## config.mk

```make
export PLATFORM = ihp-sg13g2
export DESIGN_NAME = pipe_stage_reg
export DESIGN_NICKNAME = d
export VERILOG_FILES = /design/src/rtl/pipe_stage_reg.sv
export SDC_FILE = /design/constraint.sdc
export NUM_CORES = 1
export LEC_CHECK = 0
export BUFFER_PORTS_ARGS = -buffer_cell sg13g2_buf_4
export CAP_MARGIN = 20
export CORE_ASPECT_RATIO = 1.2
export CORE_MARGIN = 25
export CORE_UTILIZATION = 49
export CTS_BUF_LIST = sg13g2_buf_16
export CTS_CLUSTER_SIZE = 8
export DETAILED_ROUTE_END_ITERATION = 6
export PLACE_DENSITY_LB_ADDON = 0.1
export SLEW_MARGIN = 0
export SYNTH_ARGS = -nofsm -noshare
export SYNTH_HDL_FRONTEND = slang
export SYNTH_SLANG_ARGS = --single-unit
```

## constraint.sdc

```tcl
create_clock -name clk -period 1.1 [get_ports clk]
set_input_delay 0.11 -clock clk [delete_from_list [all_inputs] [get_ports clk]]
set_output_delay 0.11 -clock clk [all_outputs]
set_load 0.005 [all_outputs]
```

## src/rtl/pipe_stage_reg.sv

```systemverilog
// Handshaked pipeline stage register: payload + control with flush, warm-up and one-shot ctrl bits.
// Latency 1 cycle (registered outputs); PIPE_SKID_EN adds a skid slot and a registered in_ready.
// Backpressure: without skid, in_ready follows out_ready combinationally; with skid, in_ready drops once two entries are held.
module pipe_stage_reg #(
    parameter int                DATA_W     = 16,
    parameter int                CTRL_W     = 8,
    parameter logic [CTRL_W-1:0] PULSE_MASK = '0,
    parameter int                WARMUP     = 2
) (
    input  logic              clk,
    input  logic              reset_n,
    input  logic              flush,
    input  logic              in_valid,
    output logic              in_ready,
    input  logic [DATA_W-1:0] in_data,
    input  logic [CTRL_W-1:0] in_ctrl,
    output logic              out_valid,
    input  logic              out_ready,
    output logic [DATA_W-1:0] out_data,
    output logic [CTRL_W-1:0] out_ctrl,
    output logic [1:0]        occupancy
);

    localparam logic [3:0] WARMUP_C = 4'(WARMUP);

    logic [3:0]        warm_cnt_q,   warm_cnt_d;
    logic              warm_done_q,  warm_done_d;
    logic              head_vld_q,   head_vld_d;
    logic [DATA_W-1:0] head_data_q,  head_data_d;
    logic [CTRL_W-1:0] head_ctrl_q,  head_ctrl_d;
    logic              head_shown_q, head_shown_d;
    logic [CTRL_W-1:0] out_ctrl_q,   out_ctrl_d;
    logic [1:0]        occupancy_q,  occupancy_d;
    logic              accept;
    logic              head_take;

`ifdef PIPE_SKID_EN
    logic              skid_vld_q,  skid_vld_d;
    logic [DATA_W-1:0] skid_data_q, skid_data_d;
    logic [CTRL_W-1:0] skid_ctrl_q, skid_ctrl_d;
    logic              in_ready_q,  in_ready_d;

    assign in_ready = in_ready_q;
`else
    assign in_ready = warm_done_q && (!head_vld_q || out_ready);
`endif

    assign accept    = in_valid && in_ready;
    // Head slot is free for a new entry this edge: empty, or retiring now.
    assign head_take = !head_vld_q || out_ready;

    always_comb begin
        warm_cnt_d  = (warm_cnt_q < WARMUP_C) ? warm_cnt_q + 4'd1 : warm_cnt_q;
        warm_done_d = (warm_cnt_d >= WARMUP_C);

        head_vld_d   = head_vld_q;
        head_data_d  = head_data_q;
        head_ctrl_d  = head_ctrl_q;
        head_shown_d = head_shown_q;
`ifdef PIPE_SKID_EN
        skid_vld_d  = skid_vld_q;
        skid_data_d = skid_data_q;
        skid_ctrl_d = skid_ctrl_q;
`endif

        if (flush) begin
            head_vld_d   = 1'b0;
            head_ctrl_d  = '0;
            head_shown_d = 1'b0;
`ifdef PIPE_SKID_EN
            skid_vld_d  = 1'b0;
            skid_ctrl_d = '0;
`endif
        end else if (head_take) begin
            head_shown_d = 1'b0;
`ifdef PIPE_SKID_EN
            if (skid_vld_q) begin
                head_vld_d  = 1'b1;
                head_data_d = skid_data_q;
                head_ctrl_d = skid_ctrl_q;
                skid_vld_d  = 1'b0;
                skid_ctrl_d = '0;
            end else
`endif
            if (accept) begin
                head_vld_d  = 1'b1;
                head_data_d = in_data;
                head_ctrl_d = in_ctrl;
            end else begin
                head_vld_d = 1'b0;
            end
        end else begin
            // Head stalls: it has now been presented once.
            head_shown_d = 1'b1;
`ifdef PIPE_SKID_EN
            if (accept) begin
                skid_vld_d  = 1'b1;
                skid_data_d = in_data;
                skid_ctrl_d = in_ctrl;
            end
`endif
        end

        out_ctrl_d = head_vld_d ? (head_ctrl_d & ~(PULSE_MASK & {CTRL_W{head_shown_d}})) : '0;

`ifdef PIPE_SKID_EN
        occupancy_d = {1'b0, head_vld_d} + {1'b0, skid_vld_d};
        in_ready_d  = warm_done_d && (occupancy_d != 2'd2);
`else
        occupancy_d = {1'b0, head_vld_d};
`endif
    end

    always_ff @(posedge clk or negedge reset_n) begin
        if (!reset_n) begin
            warm_cnt_q   <= '0;
            warm_done_q  <= 1'b0;
            head_vld_q   <= 1'b0;
            head_data_q  <= '0;
            head_ctrl_q  <= '0;
            head_shown_q <= 1'b0;
            out_ctrl_q   <= '0;
            occupancy_q  <= '0;
`ifdef PIPE_SKID_EN
            skid_vld_q  <= 1'b0;
            skid_data_q <= '0;
            skid_ctrl_q <= '0;
            in_ready_q  <= 1'b0;
`endif
        end else begin
            warm_cnt_q   <= warm_cnt_d;
            warm_done_q  <= warm_done_d;
            head_vld_q   <= head_vld_d;
            head_data_q  <= head_data_d;
            head_ctrl_q  <= head_ctrl_d;
            head_shown_q <= head_shown_d;
            out_ctrl_q   <= out_ctrl_d;
            occupancy_q  <= occupancy_d;
`ifdef PIPE_SKID_EN
            skid_vld_q  <= skid_vld_d;
            skid_data_q <= skid_data_d;
            skid_ctrl_q <= skid_ctrl_d;
            in_ready_q  <= in_ready_d;
`endif
        end
    end

    assign out_valid = head_vld_q;
    assign out_data  = head_data_q;
    assign out_ctrl  = out_ctrl_q;
    assign occupancy = occupancy_q;

endmodule

```

## After elaboration in Yosys (flattened, before gate mapping)

Cells that the tools add are included.

- Register bits after elaboration: 38
- Input port bits: 29
- Output and inout port bits: 28
- Logic and storage cells: 23

- Add/sub/neg operators: 1
- $lt $le $gt $ge: 2
- Multiplexer cells: 8
- Bitwise gates (word level): 1
- Reductions and logical operators: 5

Operator list:

| kind | count |
|---|---|
| $mux W8 | 4 |
| $add A4 B1 Y4 const B | 1 |
| $ge A4 B2 Y1 const B | 1 |
| $lt A4 B2 Y1 const B | 1 |
| $mux W4 | 1 |
| $mux W1 | 3 |
| $reduce_and A3 Y1 | 1 |
| $logic_and A1 B1 Y1 | 2 |
| $logic_not A1 Y1 | 1 |
| $logic_or A1 B1 Y1 | 1 |
| $not A1 Y1 | 1 |

## Longest topological paths before layout

Gate-level depths: netlist of the first run.

- Word-level depth: 8
- Depth in mapped cells: 5
- Depth with buffers taken out: 3

## Worst setup path before layout of the first run

Ideal clock, no wire load.

- Path type: flip-flop to flip-flop
- Start point: register occupancy[0] (netlist name)
- End point: register head_data_q[10] (netlist: out_data[10])
- Library setup time: 122 ps
- Arrival: 904 ps
- Data required time: 978 ps
- Slack: 75 ps
- Stages on the path, launching flop included: 6
- Buffers on the path: 2
- Clock period less this slack: 1025 ps
- Cell sequence: dfrbpq_1 -> nor2b_2 -> buf_8 -> nor3_2 -> buf_8 -> mux2_1

RTL lines:

| item | RTL line | source |
|---|---|---|
| end signal, assigned | 134 | `head_data_q <= head_data_d;` |
| end, declared | 29 | `logic [DATA_W-1:0] head_data_q, head_data_d;` |

==> results of run 1 <==
-- final cells by class --
type	instances	area, um^2
multi-input combinational	58	704
fill	183	1120
clock inverter	4	21.8
timing repair buffer	69	900
sequential	36	1760
inverter	1	5.44
clock buffer	9	408
tie	1	7.26
-- cell families after synthesis --
kind of cell	Yosys count
DFF	36
buffers and inverters	9
muxes	16
other	1
and+or+nand+nor	16
AOI/OAI and AO/OA	25
xor gates and xnor gates	1
-- flip-flops by register name (all words and copies together), names as in the netlist --
signal	cells
warm_done_q	1
head_ctrl_q	8
warm_cnt_q	2
out_ctrl	8
occupancy	1
out_data	16
-- per-layer routing --
| layer | global-route usage, % | wire length, um | up-vias |
|---|---|---|---|
| Metal3 | 8.17 | 2500 | 22 |
| Metal5 | 0 | 0 | - |
| Metal1 | - | - | 544 |
| Metal4 | 0 | 50 | 0 |
| Metal2 | 14.7 | 3080 | 455 |
-- power breakdown --
| group | internal, mW | switching, mW |
|---|---|---|
| clock | 1.20 | 0.429 |
| sequential | 1.91 | 0.0431 |
| combinational | 0.231 | 0.118 |
| total | 3.34 | 0.590 |
-- critical path, cell delays in order (launching register included) --
cell,delay (ns)
sg13g2_dfrbpq_1,0.20
sg13g2_nor2b_2,0.10
sg13g2_nor3_2,0.12
sg13g2_buf_1,0.23
sg13g2_mux2_2,0.23
-- through the flow --
stage          setup slack [ns]  util (%)  hold WS [ns]
5_1_grt                  0.0167      77.2         0.129
2_1_floorplan            0.0747         -         0.207
3_5_place_dp             0.0852      68.5         0.282
6_report                 0.0940      77.2         0.144
3_3_place_gp              0.136      68.5         0.268
4_1_cts                  0.0767      77.2         0.132
-- cell usage in the layout (no fill, tap or decap) --
cell type | Yosys | routed
sg13g2_buf_4 | 0 | 55
sg13g2_dfrbpq_1 | 36 | 36
sg13g2_a21oi_1 | 16 | 16
sg13g2_buf_1 | 5 | 14
sg13g2_mux2_1 | 10 | 10
sg13g2_buf_16 | 0 | 9
sg13g2_nand3_1 | 8 | 8
sg13g2_o21ai_1 | 8 | 8
sg13g2_mux2_2 | 6 | 6
sg13g2_inv_1 | 1 | 5
sg13g2_and2_1 | 2 | 2
sg13g2_or2_1 | 2 | 2
sg13g2_nand2b_1 | 1 | 1
sg13g2_nor2b_2 | 1 | 1
sg13g2_nand2_2 | 1 | 1
sg13g2_a21o_1 | 1 | 1
sg13g2_xnor2_1 | 1 | 1
sg13g2_nor3_2 | 1 | 1
sg13g2_tielo | 1 | 1
-- path summary, 6_finish.rpt --
check	start	end	slack [ns]	depth (start not counted)
setup / recovery	occupancy[0]	out_data[15]	0.09	4
max in group asynchronous	reset_n	out_data[15]	0.65	2
min in group asynchronous	reset_n	head_ctrl_q[2]	0.16	1
hold reg to reg	warm_cnt_q[1]	warm_cnt_q[0]	0.29	1
hold / removal	in_data[13]	out_data[13]	0.14	2
setup reg to reg	occupancy[0]	out_data[15]	0.09	4
==> results by group, run 1 <==
STA
  – Pins over their fanout limit: 0
  – Worst max-slew margin expressed relative to the limit: 91.3%
  – Total Negative Setup Slacks: 0 ns
  – Highest clock rate: about 990 MHz
  – # setup viols final: 0
  – Post-route minimum period: 1.01 ns
  – Hold Vio Cnt, Final: 0
  – Count of final max-slew check failures: 0
  – Setup repair after global routing missed its margin: no
  – Final Skew: 0.00176 ns
  – Slew of the pin with the lowest slew margin: 0.218 ns
  – Tcrit/Tclk final: about nine tenths

Final layout
  – Post-route cell area: roughly 3800 um^2
  – Area growth, synth to finish: 48.1%
  – Final #Nets: 205
  – Diodes inserted: 0
  – Fraction of layout cells with a size suffix above 1: 41.0%
  – Filler-free cell count of the finished design: 178

Logic synthesis
  – Compound-cell area share of the yosys netlist: 8.96%
  – Cell type with the largest total area after synthesis: sg13g2_dfrbpq_1
  – Cell count after synthesis: 104
  – Parity-gate share of the synthesized area counting xor and xnor cells: 0.564%
  – Most numerous cell in the Yosys netlist: sg13g2_dfrbpq_1
  – Leading post-synthesis cells by instance count: 36 x sg13g2_dfrbpq_1, 16 x sg13g2_a21oi_1, 10 x sg13g2_mux2_1, 8 x sg13g2_nand3_1, 8 x sg13g2_o21ai_1
  – Proportion of synthesized chip area in sequential cells: 68.5%
  – Number of warning messages in the yosys log: 1
  – Synth Cell Area: around 2600 um^2
  – Multiplexer area fraction after synthesis: 11.7%
  – Post-Synthesis Net Count: 133
  – Synthesized area divided by synthesized cell count: 24.7 um^2
  – Top flip-flop cell by instance count after synthesis: sg13g2_dfrbpq_1
  – Post-synth top area share: 68.5%
  – Post-synthesis register bit count: 36
  – Synthesized-area fraction occupied by and/or/nand/nor cells: 6.14%
  – Synth area leaders: sg13g2_dfrbpq_1 69%, sg13g2_mux2_1 7.1%, sg13g2_a21oi_1 5.6%
  – Combinational family with the most area after synthesis: multiplexers
  – Count of distinct cell types in the synthesized netlist: 19

Worst setup path
  – Kind of start point of the critical path: flop
  – Required time of the critical path: about 1.1 ns
  – Category of the most critical setup path: flop to flop
  – Peak fanout along the critical path: 8
  – Critical Path Sink Type: flop
  – WP data arrival: between 1 and 1.5 ns

Clock network
  – TritonCTS clock tree: done
  – TritonCTS sink count: 36
  – Maximum number of buffers from clock root to sink: 2
  – Total clock buffers created by CTS: 9
  – Clock latency on the worst-skew pair: 0.16 ns
  – Buffer cell driving the clock tree root: sg13g2_buf_16
  – Clock-pin transition on the worst setup and hold timing paths: ~0.020 ns
  – Hold buffer count at cts: 0
  – H-tree level count: 3
  – PostCTS Resize Cnt: 0
  – Number of post-CTS setup repair buffers: 0

Placement
  – Area after DPL: 3380 um^2
  – Count of buffers from port buffering: 55
  – Half-perimeter wire length after detailed placement: 4360 um
  – RePlAce Congestion: 0.534
  – Dpl cells: 165

Drt
  – Number of iterations in the first detailed-routing pass: 4
  – Total via count after detailed routing: 1021
  – Number of nets with antenna violations after detailed routing: 0
  – Average via count per standard cell: 5.74
  – Wire length per cell after detailed routing: 31.7 um
  – Remaining design rule violation count: 0
  – DRC marker count from the first detailed-route iteration: 43
  – Routed wire length: 5640 um

Floorplanning
  – Total Die Area: between 15000 and 20000 um^2
  – Initial Util: 52.1%
  – Placement Rows: 20
  – Area inside the core boundary: 4940 um^2
  – Count of pins on the block boundary: 57
  – Die H: around 130 um
  – Die extent in x: 116 um
  – Tap cell count: 0

Global route
  – Wire length of the first global-routing pass: 8450 um
  – Initial antenna violation count: 0
  – Vias in the first global route: approximately 1100
  – Pin count of the biggest net entering global routing: 9
  – Grt total ovfl: 0
  – Global router's overall resource usage: about 5.5%

Power and ir drop
  – IR drop worst, VDD: 0.00700 V
  – Total power per unit cell area: just over 1000 nW/um^2
  – Pwr Total: 3.93 mW
  – Cell leakage power: 111 nW

Outcome
  – Outcome: complete, no violations

Flow run
  – Max-cap violations: 0

Hold path
  – Type of the worst min-delay path: primary input to flop
Power figures use the tool's default switching activity.
==> run 2, diff against run 1 <==
Settings changed: PLACE_DENSITY set to 0.82, PLACE_DENSITY_LB_ADDON 0.1 to unset.
==> run 2 against run 1 <==
Power is 0.35% higher. Clock skew is 0.0011 ns higher. Cell count is 1.1% lower. Clock power hardly changed. Count of clock-buffer cells in the layout stayed put. Non-clock buffer count is 2 lower. Design area is 0.38% lower. Global-route usage hardly changed. First-iteration DRC count is 77% higher. Critical path depth stayed put. Sequential power hardly changed. Critical path type unchanged. Largest cell class unchanged. Largest power group unchanged.
==> results by group, run 2 (synthesized netlist as in run 1, its figures left out) <==
Outcome
  – Outcome: complete, no violations

Drt
  – Average via count per standard cell: 5.77
  – Sum of routed wire segments on Metal2: around 2800 um
  – Number of nets with antenna violations after detailed routing: 0
  – DRC marker count from the first detailed-route iteration: 76
  – Metal3 routed WL: 2670 um
  – Highest routed layer: Metal4
  – Number of iterations in the first detailed-routing pass: 4
  – Total via count after detailed routing: 1015
  – Routed length on Metal4: around 60 um
  – Routed wire length: between 5000 and 6000 um
  – Remaining design rule violation count: 0
  – Wire length per cell after detailed routing: roughly 31 um

Worst setup path
  – Kind of start point of the critical path: flop
  – Category of the most critical setup path: flop to flop
  – Critical Path Sink Type: flop
  – Reg-to-reg critical path startpoint: occupancy[0]
  – WP data arrival: 1.02 ns
  – Required time of the critical path: 1.14 ns
  – Worst path top cell family by delay: buffers and inverters
  – Cell at the slowest stage of the critical path: sg13g2_buf_1
  – Worst setup path startpoint: occupancy[0]
  – Number of buffer and inverter stages on the critical path: 1
  – Sequence of cells on the critical path: nor2b_2, nor3_2, buf_1, mux2_2
  – Slowest cell delay on critical path: 0.23 ns
  – Peak fanout along the critical path: 8

Flow run
  – Max-cap violations: 0

STA
  – Tcrit/Tclk final: 89.7%
  – Hold Vio Cnt, Final: 0
  – Highest clock rate: 1010 MHz
  – Setup repair after global routing missed its margin: no
  – Count of final max-slew check failures: 0
  – # setup viols final: 0
  – Final Skew: 0.00286 ns
  – Slew of the pin with the lowest slew margin: 0.227 ns
  – Final Worst Setup Slack: ~0.11 ns
  – Post-route minimum period: 0.986 ns
  – Worst max-slew margin expressed relative to the limit: just over 90%
  – Total Negative Setup Slacks: 0 ns
  – Pins over their fanout limit: 0

Floorplanning
  – Initial Util: around 52%
  – Count of pins on the block boundary: 57
  – Die extent in x: 116 um
  – Tap cell count: 0
  – Placement Rows: 20
  – Area inside the core boundary: about 4900 um^2
  – Die H: ~130 um
  – Total Die Area: 15000 um^2

Clock network
  – H-tree level count: 3
  – Buffer cell driving the clock tree root: sg13g2_buf_16
  – PostCTS Resize Cnt: 0
  – Hold buffer count at cts: 0
  – Maximum number of buffers from clock root to sink: 2
  – Number of post-CTS setup repair buffers: 0
  – Clock latency on the worst-skew pair: 0.16 ns
  – TritonCTS sink count: 36
  – Clock-pin transition on the worst setup and hold timing paths: 0.02 ns
  – Total clock buffers created by CTS: 9
  – TritonCTS clock tree: done

Final layout
  – Fraction of layout cells with a size suffix above 1: slightly above 40%
  – Final #Nets: 203
  – Most frequent standard cell in the layout excluding fill and tap cells: sg13g2_buf_4
  – Diodes inserted: 0
  – Filler-free cell count of the finished design: 176
  – Max FFs per register: 16
  – Area growth, synth to finish: 47.5%
  – Top library cells by usage in the layout, fill and taps aside: 55 x sg13g2_buf_4, 36 x sg13g2_dfrbpq_1, 16 x sg13g2_a21oi_1

Power and ir drop
  – IR drop worst, VDD: 0.00893 V
  – Total power per unit cell area: 1040 nW/um^2
  – Cell leakage power: 112 nW

Hold path
  – Type of the worst min-delay path: primary input to flop
  – Startpoint of the most critical hold path: in_data[11]

Placement
  – Minimum setup slack after placement: 0.109 ns
  – RePlAce Congestion: between 0.5 and 0.6
  – Count of buffers from port buffering: 55
  – Dpl cells: around 160
  – Half-perimeter wire length after detailed placement: 4410 um

Global route
  – Initial antenna violation count: 0
  – Global router's overall resource usage: 5.45%
  – Grt total ovfl: 0
  – Wire length of the first global-routing pass: 8510 um
  – Pin count of the biggest net entering global routing: 9
  – Vias in the first global route: roughly 1200
## run 2: routing by layer
layer | global-route usage [%] | up-vias
Metal3 | 9.11 | 10
Metal1 | - | 534
Metal5 | 0 | -
Metal4 | 0 | 0
Metal2 | 13.3 | 471
## run 2: cell type report
cell class                      instances  area (um^2)
Tie cell                                1         7.26
Clock buffer                            9          408
Multi-Input combinational cell         58          704
Timing Repair Buffer                   67          885
Clock inverter                          4         21.8
Sequential cell                        36         1760
Inverter                                1         5.44
Fill cell                             184         1140
## run 2: path summary, 6_finish.rpt
| check | endpoint | cells after the start | slack (ns) |
|---|---|---|---|
| worst max-delay path | out_data[4] | 4 | 0.11 |
| max in group asynchronous | out_data[3] | 2 | 0.65 |
| min in group asynchronous | out_ctrl[7] | 1 | 0.16 |
| worst max register to register | out_data[4] | 4 | 0.11 |
| worst min register to register | warm_cnt_q[0] | 1 | 0.28 |
| worst min-delay path | out_data[11] | 2 | 0.15 |
## run 2: report_power, final
| part | switching [mW] | internal (mW) |
|---|---|---|
| combinational | 0.120 | 0.230 |
| clock | 0.442 | 1.20 |
| sequential | 0.0420 | 1.91 |
## run 2: metrics by stage
stage / cell area (um^2) / power, mW / util [%] / hold slack (ns)
floorplan: 2570 / 2.07 / - / 0.207
global placement: 3370 / 2.31 / 68.2 / 0.267
detailed placement: 3370 / 2.32 / 68.2 / 0.278
CTS: 3800 / 3.96 / 76.9 / 0.133
global route: 3800 / 4.06 / 76.9 / 0.129
finish: 3800 / 3.94 / 76.9 / 0.146
==> run 3, diff against run 2 <==
Settings changed: CELL_PAD_IN_SITES_DETAIL_PLACEMENT set to 1, CELL_PAD_IN_SITES_GLOBAL_PLACEMENT set to 1, CORE_UTILIZATION 49 to 40.
==> run 3 against run 2 <==
First-iteration DRC count is 54% lower. Critical path depth did not move. Core utilization shrank 14 points. Via count up 0.39%. Clock power hardly changed. Count of clock-buffer cells in the layout stayed put.
==> results by group, run 3 (synthesized netlist as in run 1, its figures left out) <==
Worst setup path
  – Reg2Reg Depth: 4
  – Kind of start point of the critical path: flop
  – RR Endpoint: out_data[14]
  – Category of the most critical setup path: flop to flop
  – Peak fanout along the critical path: 8
  – Required time of the critical path: about 1.1 ns
  – Worst-case register-to-register setup slack: about 0.14 ns
  – WP data arrival: 0.99 ns
  – Critical Path Sink Type: flop
  – Reg-to-reg critical path startpoint: occupancy[0]

Drt
  – DRC marker count from the first detailed-route iteration: 35
  – Total via count after detailed routing: between 1000 and 1500
  – Routed wire length: 5770 um
  – Remaining design rule violation count: 0
  – Wire length per cell after detailed routing: 32.8 um
  – Number of nets with antenna violations after detailed routing: 0
  – Average via count per standard cell: 5.79
  – Number of iterations in the first detailed-routing pass: 2

Final layout
  – Most frequent standard cell in the layout excluding fill and tap cells: sg13g2_buf_4
  – Storage element area: 1760 um^2
  – Filler cell count: 335
  – Area growth, synth to finish: 47.7%
  – Total area of multi-input combinational cells: 704 um^2
  – Final #Nets: 203
  – Fraction of layout cells with a size suffix above 1: 42.6%
  – Max FFs per register: 16
  – Top library cells by usage in the layout, fill and taps aside: 55 x sg13g2_buf_4, 36 x sg13g2_dfrbpq_1, 16 x sg13g2_a21oi_1
  – Diodes inserted: 0

STA
  – Pins over their fanout limit: 0
  – Highest clock rate: 1040 MHz
  – Worst max-slew margin expressed relative to the limit: between 90% and 100%
  – Count of final max-slew check failures: 0
  – Worst Hold Margin: 0.145 ns
  – Final Skew: about 0.0015 ns
  – Setup repair after global routing missed its margin: no
  – Final Worst Setup Slack: 0.140 ns
  – Post-route minimum period: 0.960 ns
  – Tcrit/Tclk final: 87.3%
  – # setup viols final: 0
  – Hold Vio Cnt, Final: 0
  – Total Negative Setup Slacks: 0 ns
  – Slew of the pin with the lowest slew margin: 0.230 ns

Hold path
  – Count of cells along the worst hold path: 2
  – Worst Hold Endpoint: out_data[11]
  – Startpoint of the most critical hold path: in_data[11]
  – Type of the worst min-delay path: primary input to flop

Clock network
  – Clock latency on the worst-skew pair: approximately 0.16 ns
  – Maximum number of buffers from clock root to sink: 2
  – Number of post-CTS setup repair buffers: 0
  – H-tree level count: 3
  – TritonCTS sink count: 36
  – TritonCTS clock tree: done
  – Buffer cell driving the clock tree root: sg13g2_buf_16
  – Clock-pin transition on the worst setup and hold timing paths: 0.02 ns
  – Hold buffer count at cts: 0
  – Total clock buffers created by CTS: 9
  – PostCTS Resize Cnt: 0

Power and ir drop
  – Combinational power share: 9.0%
  – IR drop worst, VDD: 0.00578 V
  – Switching pwr: 598 uW
  – Internal power: approximately 3.3 mW
  – Cell leakage power: 162 nW
  – Switching power share of the total: 15.2%
  – Total power per unit cell area: 1040 nW/um^2
  – Clock network fraction of design power: 41.4%
  – Part of the total power dissipated in sequential elements: 49.6%

Global route
  – Vias in the first global route: approximately 1200
  – Global router's overall resource usage: 4.79%
  – Initial antenna violation count: 0
  – Wire length of the first global-routing pass: roughly 8700 um
  – Pin count of the biggest net entering global routing: 9
  – Grt total ovfl: 0

Floorplanning
  – Placement Rows: 22
  – Tap cell count: 0
  – Area inside the core boundary: 6030 um^2
  – Die H: 138 um
  – Die extent in x: 123 um
  – Initial Util: between 40% and 50%
  – Total Die Area: 17000 um^2
  – Count of pins on the block boundary: 57

Placement
  – Minimum setup slack after placement: between 0.1 and 0.15 ns
  – RePlAce Congestion: 0.552
  – Half-perimeter wire length after detailed placement: approximately 4600 um
  – Count of buffers from port buffering: 55

Outcome
  – Outcome: complete, no violations

Flow run
  – Max-cap violations: 0
## run 3: changes by cell type in the layout (fill, tap and decap cells not counted)
| cell | before | now |
|---|---|---|
| sg13g2_buf_1 | 12 | 10 |
| sg13g2_buf_2 | 0 | 2 |
## run 3: worst max-delay path, cell delays in order, from the launching register on
cell and delay (ns):
sg13g2_dfrbpq_1 0.19, sg13g2_nor2b_2 0.10, sg13g2_nor3_2 0.09, sg13g2_buf_1 0.23, sg13g2_mux2_1 0.22
## run 3: routing by layer
| metal | global-route usage (%) | wire length, um |
|---|---|---|
| Metal5 | 0 | 0 |
| Metal4 | 0 | 11 |
| Metal3 | 8.91 | 3140 |
| Metal2 | 10.4 | 2620 |
## run 3: worst max-delay path by stage
| stage | slack, ns | to | cells past startpoint | from |
|---|---|---|---|---|
| 2_1_floorplan | 0.07 | out_data[10] | 5 | occupancy[0] |
| 3_3_place_gp | 0.16 | out_data[1] | 4 | occupancy[0] |
| 3_5_place_dp | 0.13 | out_data[2] | 4 | occupancy[0] |
| 4_1_cts | 0.12 | out_data[14] | 4 | occupancy[0] |
| 5_1_grt | 0.07 | out_data[15] | 4 | occupancy[0] |
| 6_report | 0.14 | out_data[14] | 4 | occupancy[0] |
## run 3: area by class of cell
class / count / area share, %
sequential: 36 / 46.4
timing repair buffer: 67 / 23.4
multi-input combinational: 58 / 18.5
clock buffer: 9 / 10.7
clock inverter: 4 / 0.573
tie: 1 / 0.191
inverter: 1 / 0.143
## run 3: power by group through the flow
stage,Combinational [mW],Clock [mW],Sequential (mW)
global placement,0.349,0,1.96
global route,0.385,1.69,1.96
detailed placement,0.358,0,1.96
CTS,0.363,1.65,1.96
finish,0.354,1.63,1.95
floorplan,0.117,0,1.96
## run 3: through the flow
step           total power [mW]  cells  cell area (um^2)  util (%)
4_1_cts                    3.96    176              3800      63.0
3_3_place_gp               2.31    163              3370      55.9
2_1_floorplan              2.07    104              2570         -
6_report                   3.94    176              3800      63.0
5_1_grt                    4.04    176              3800      63.0
3_5_place_dp               2.32    163              3370      55.9
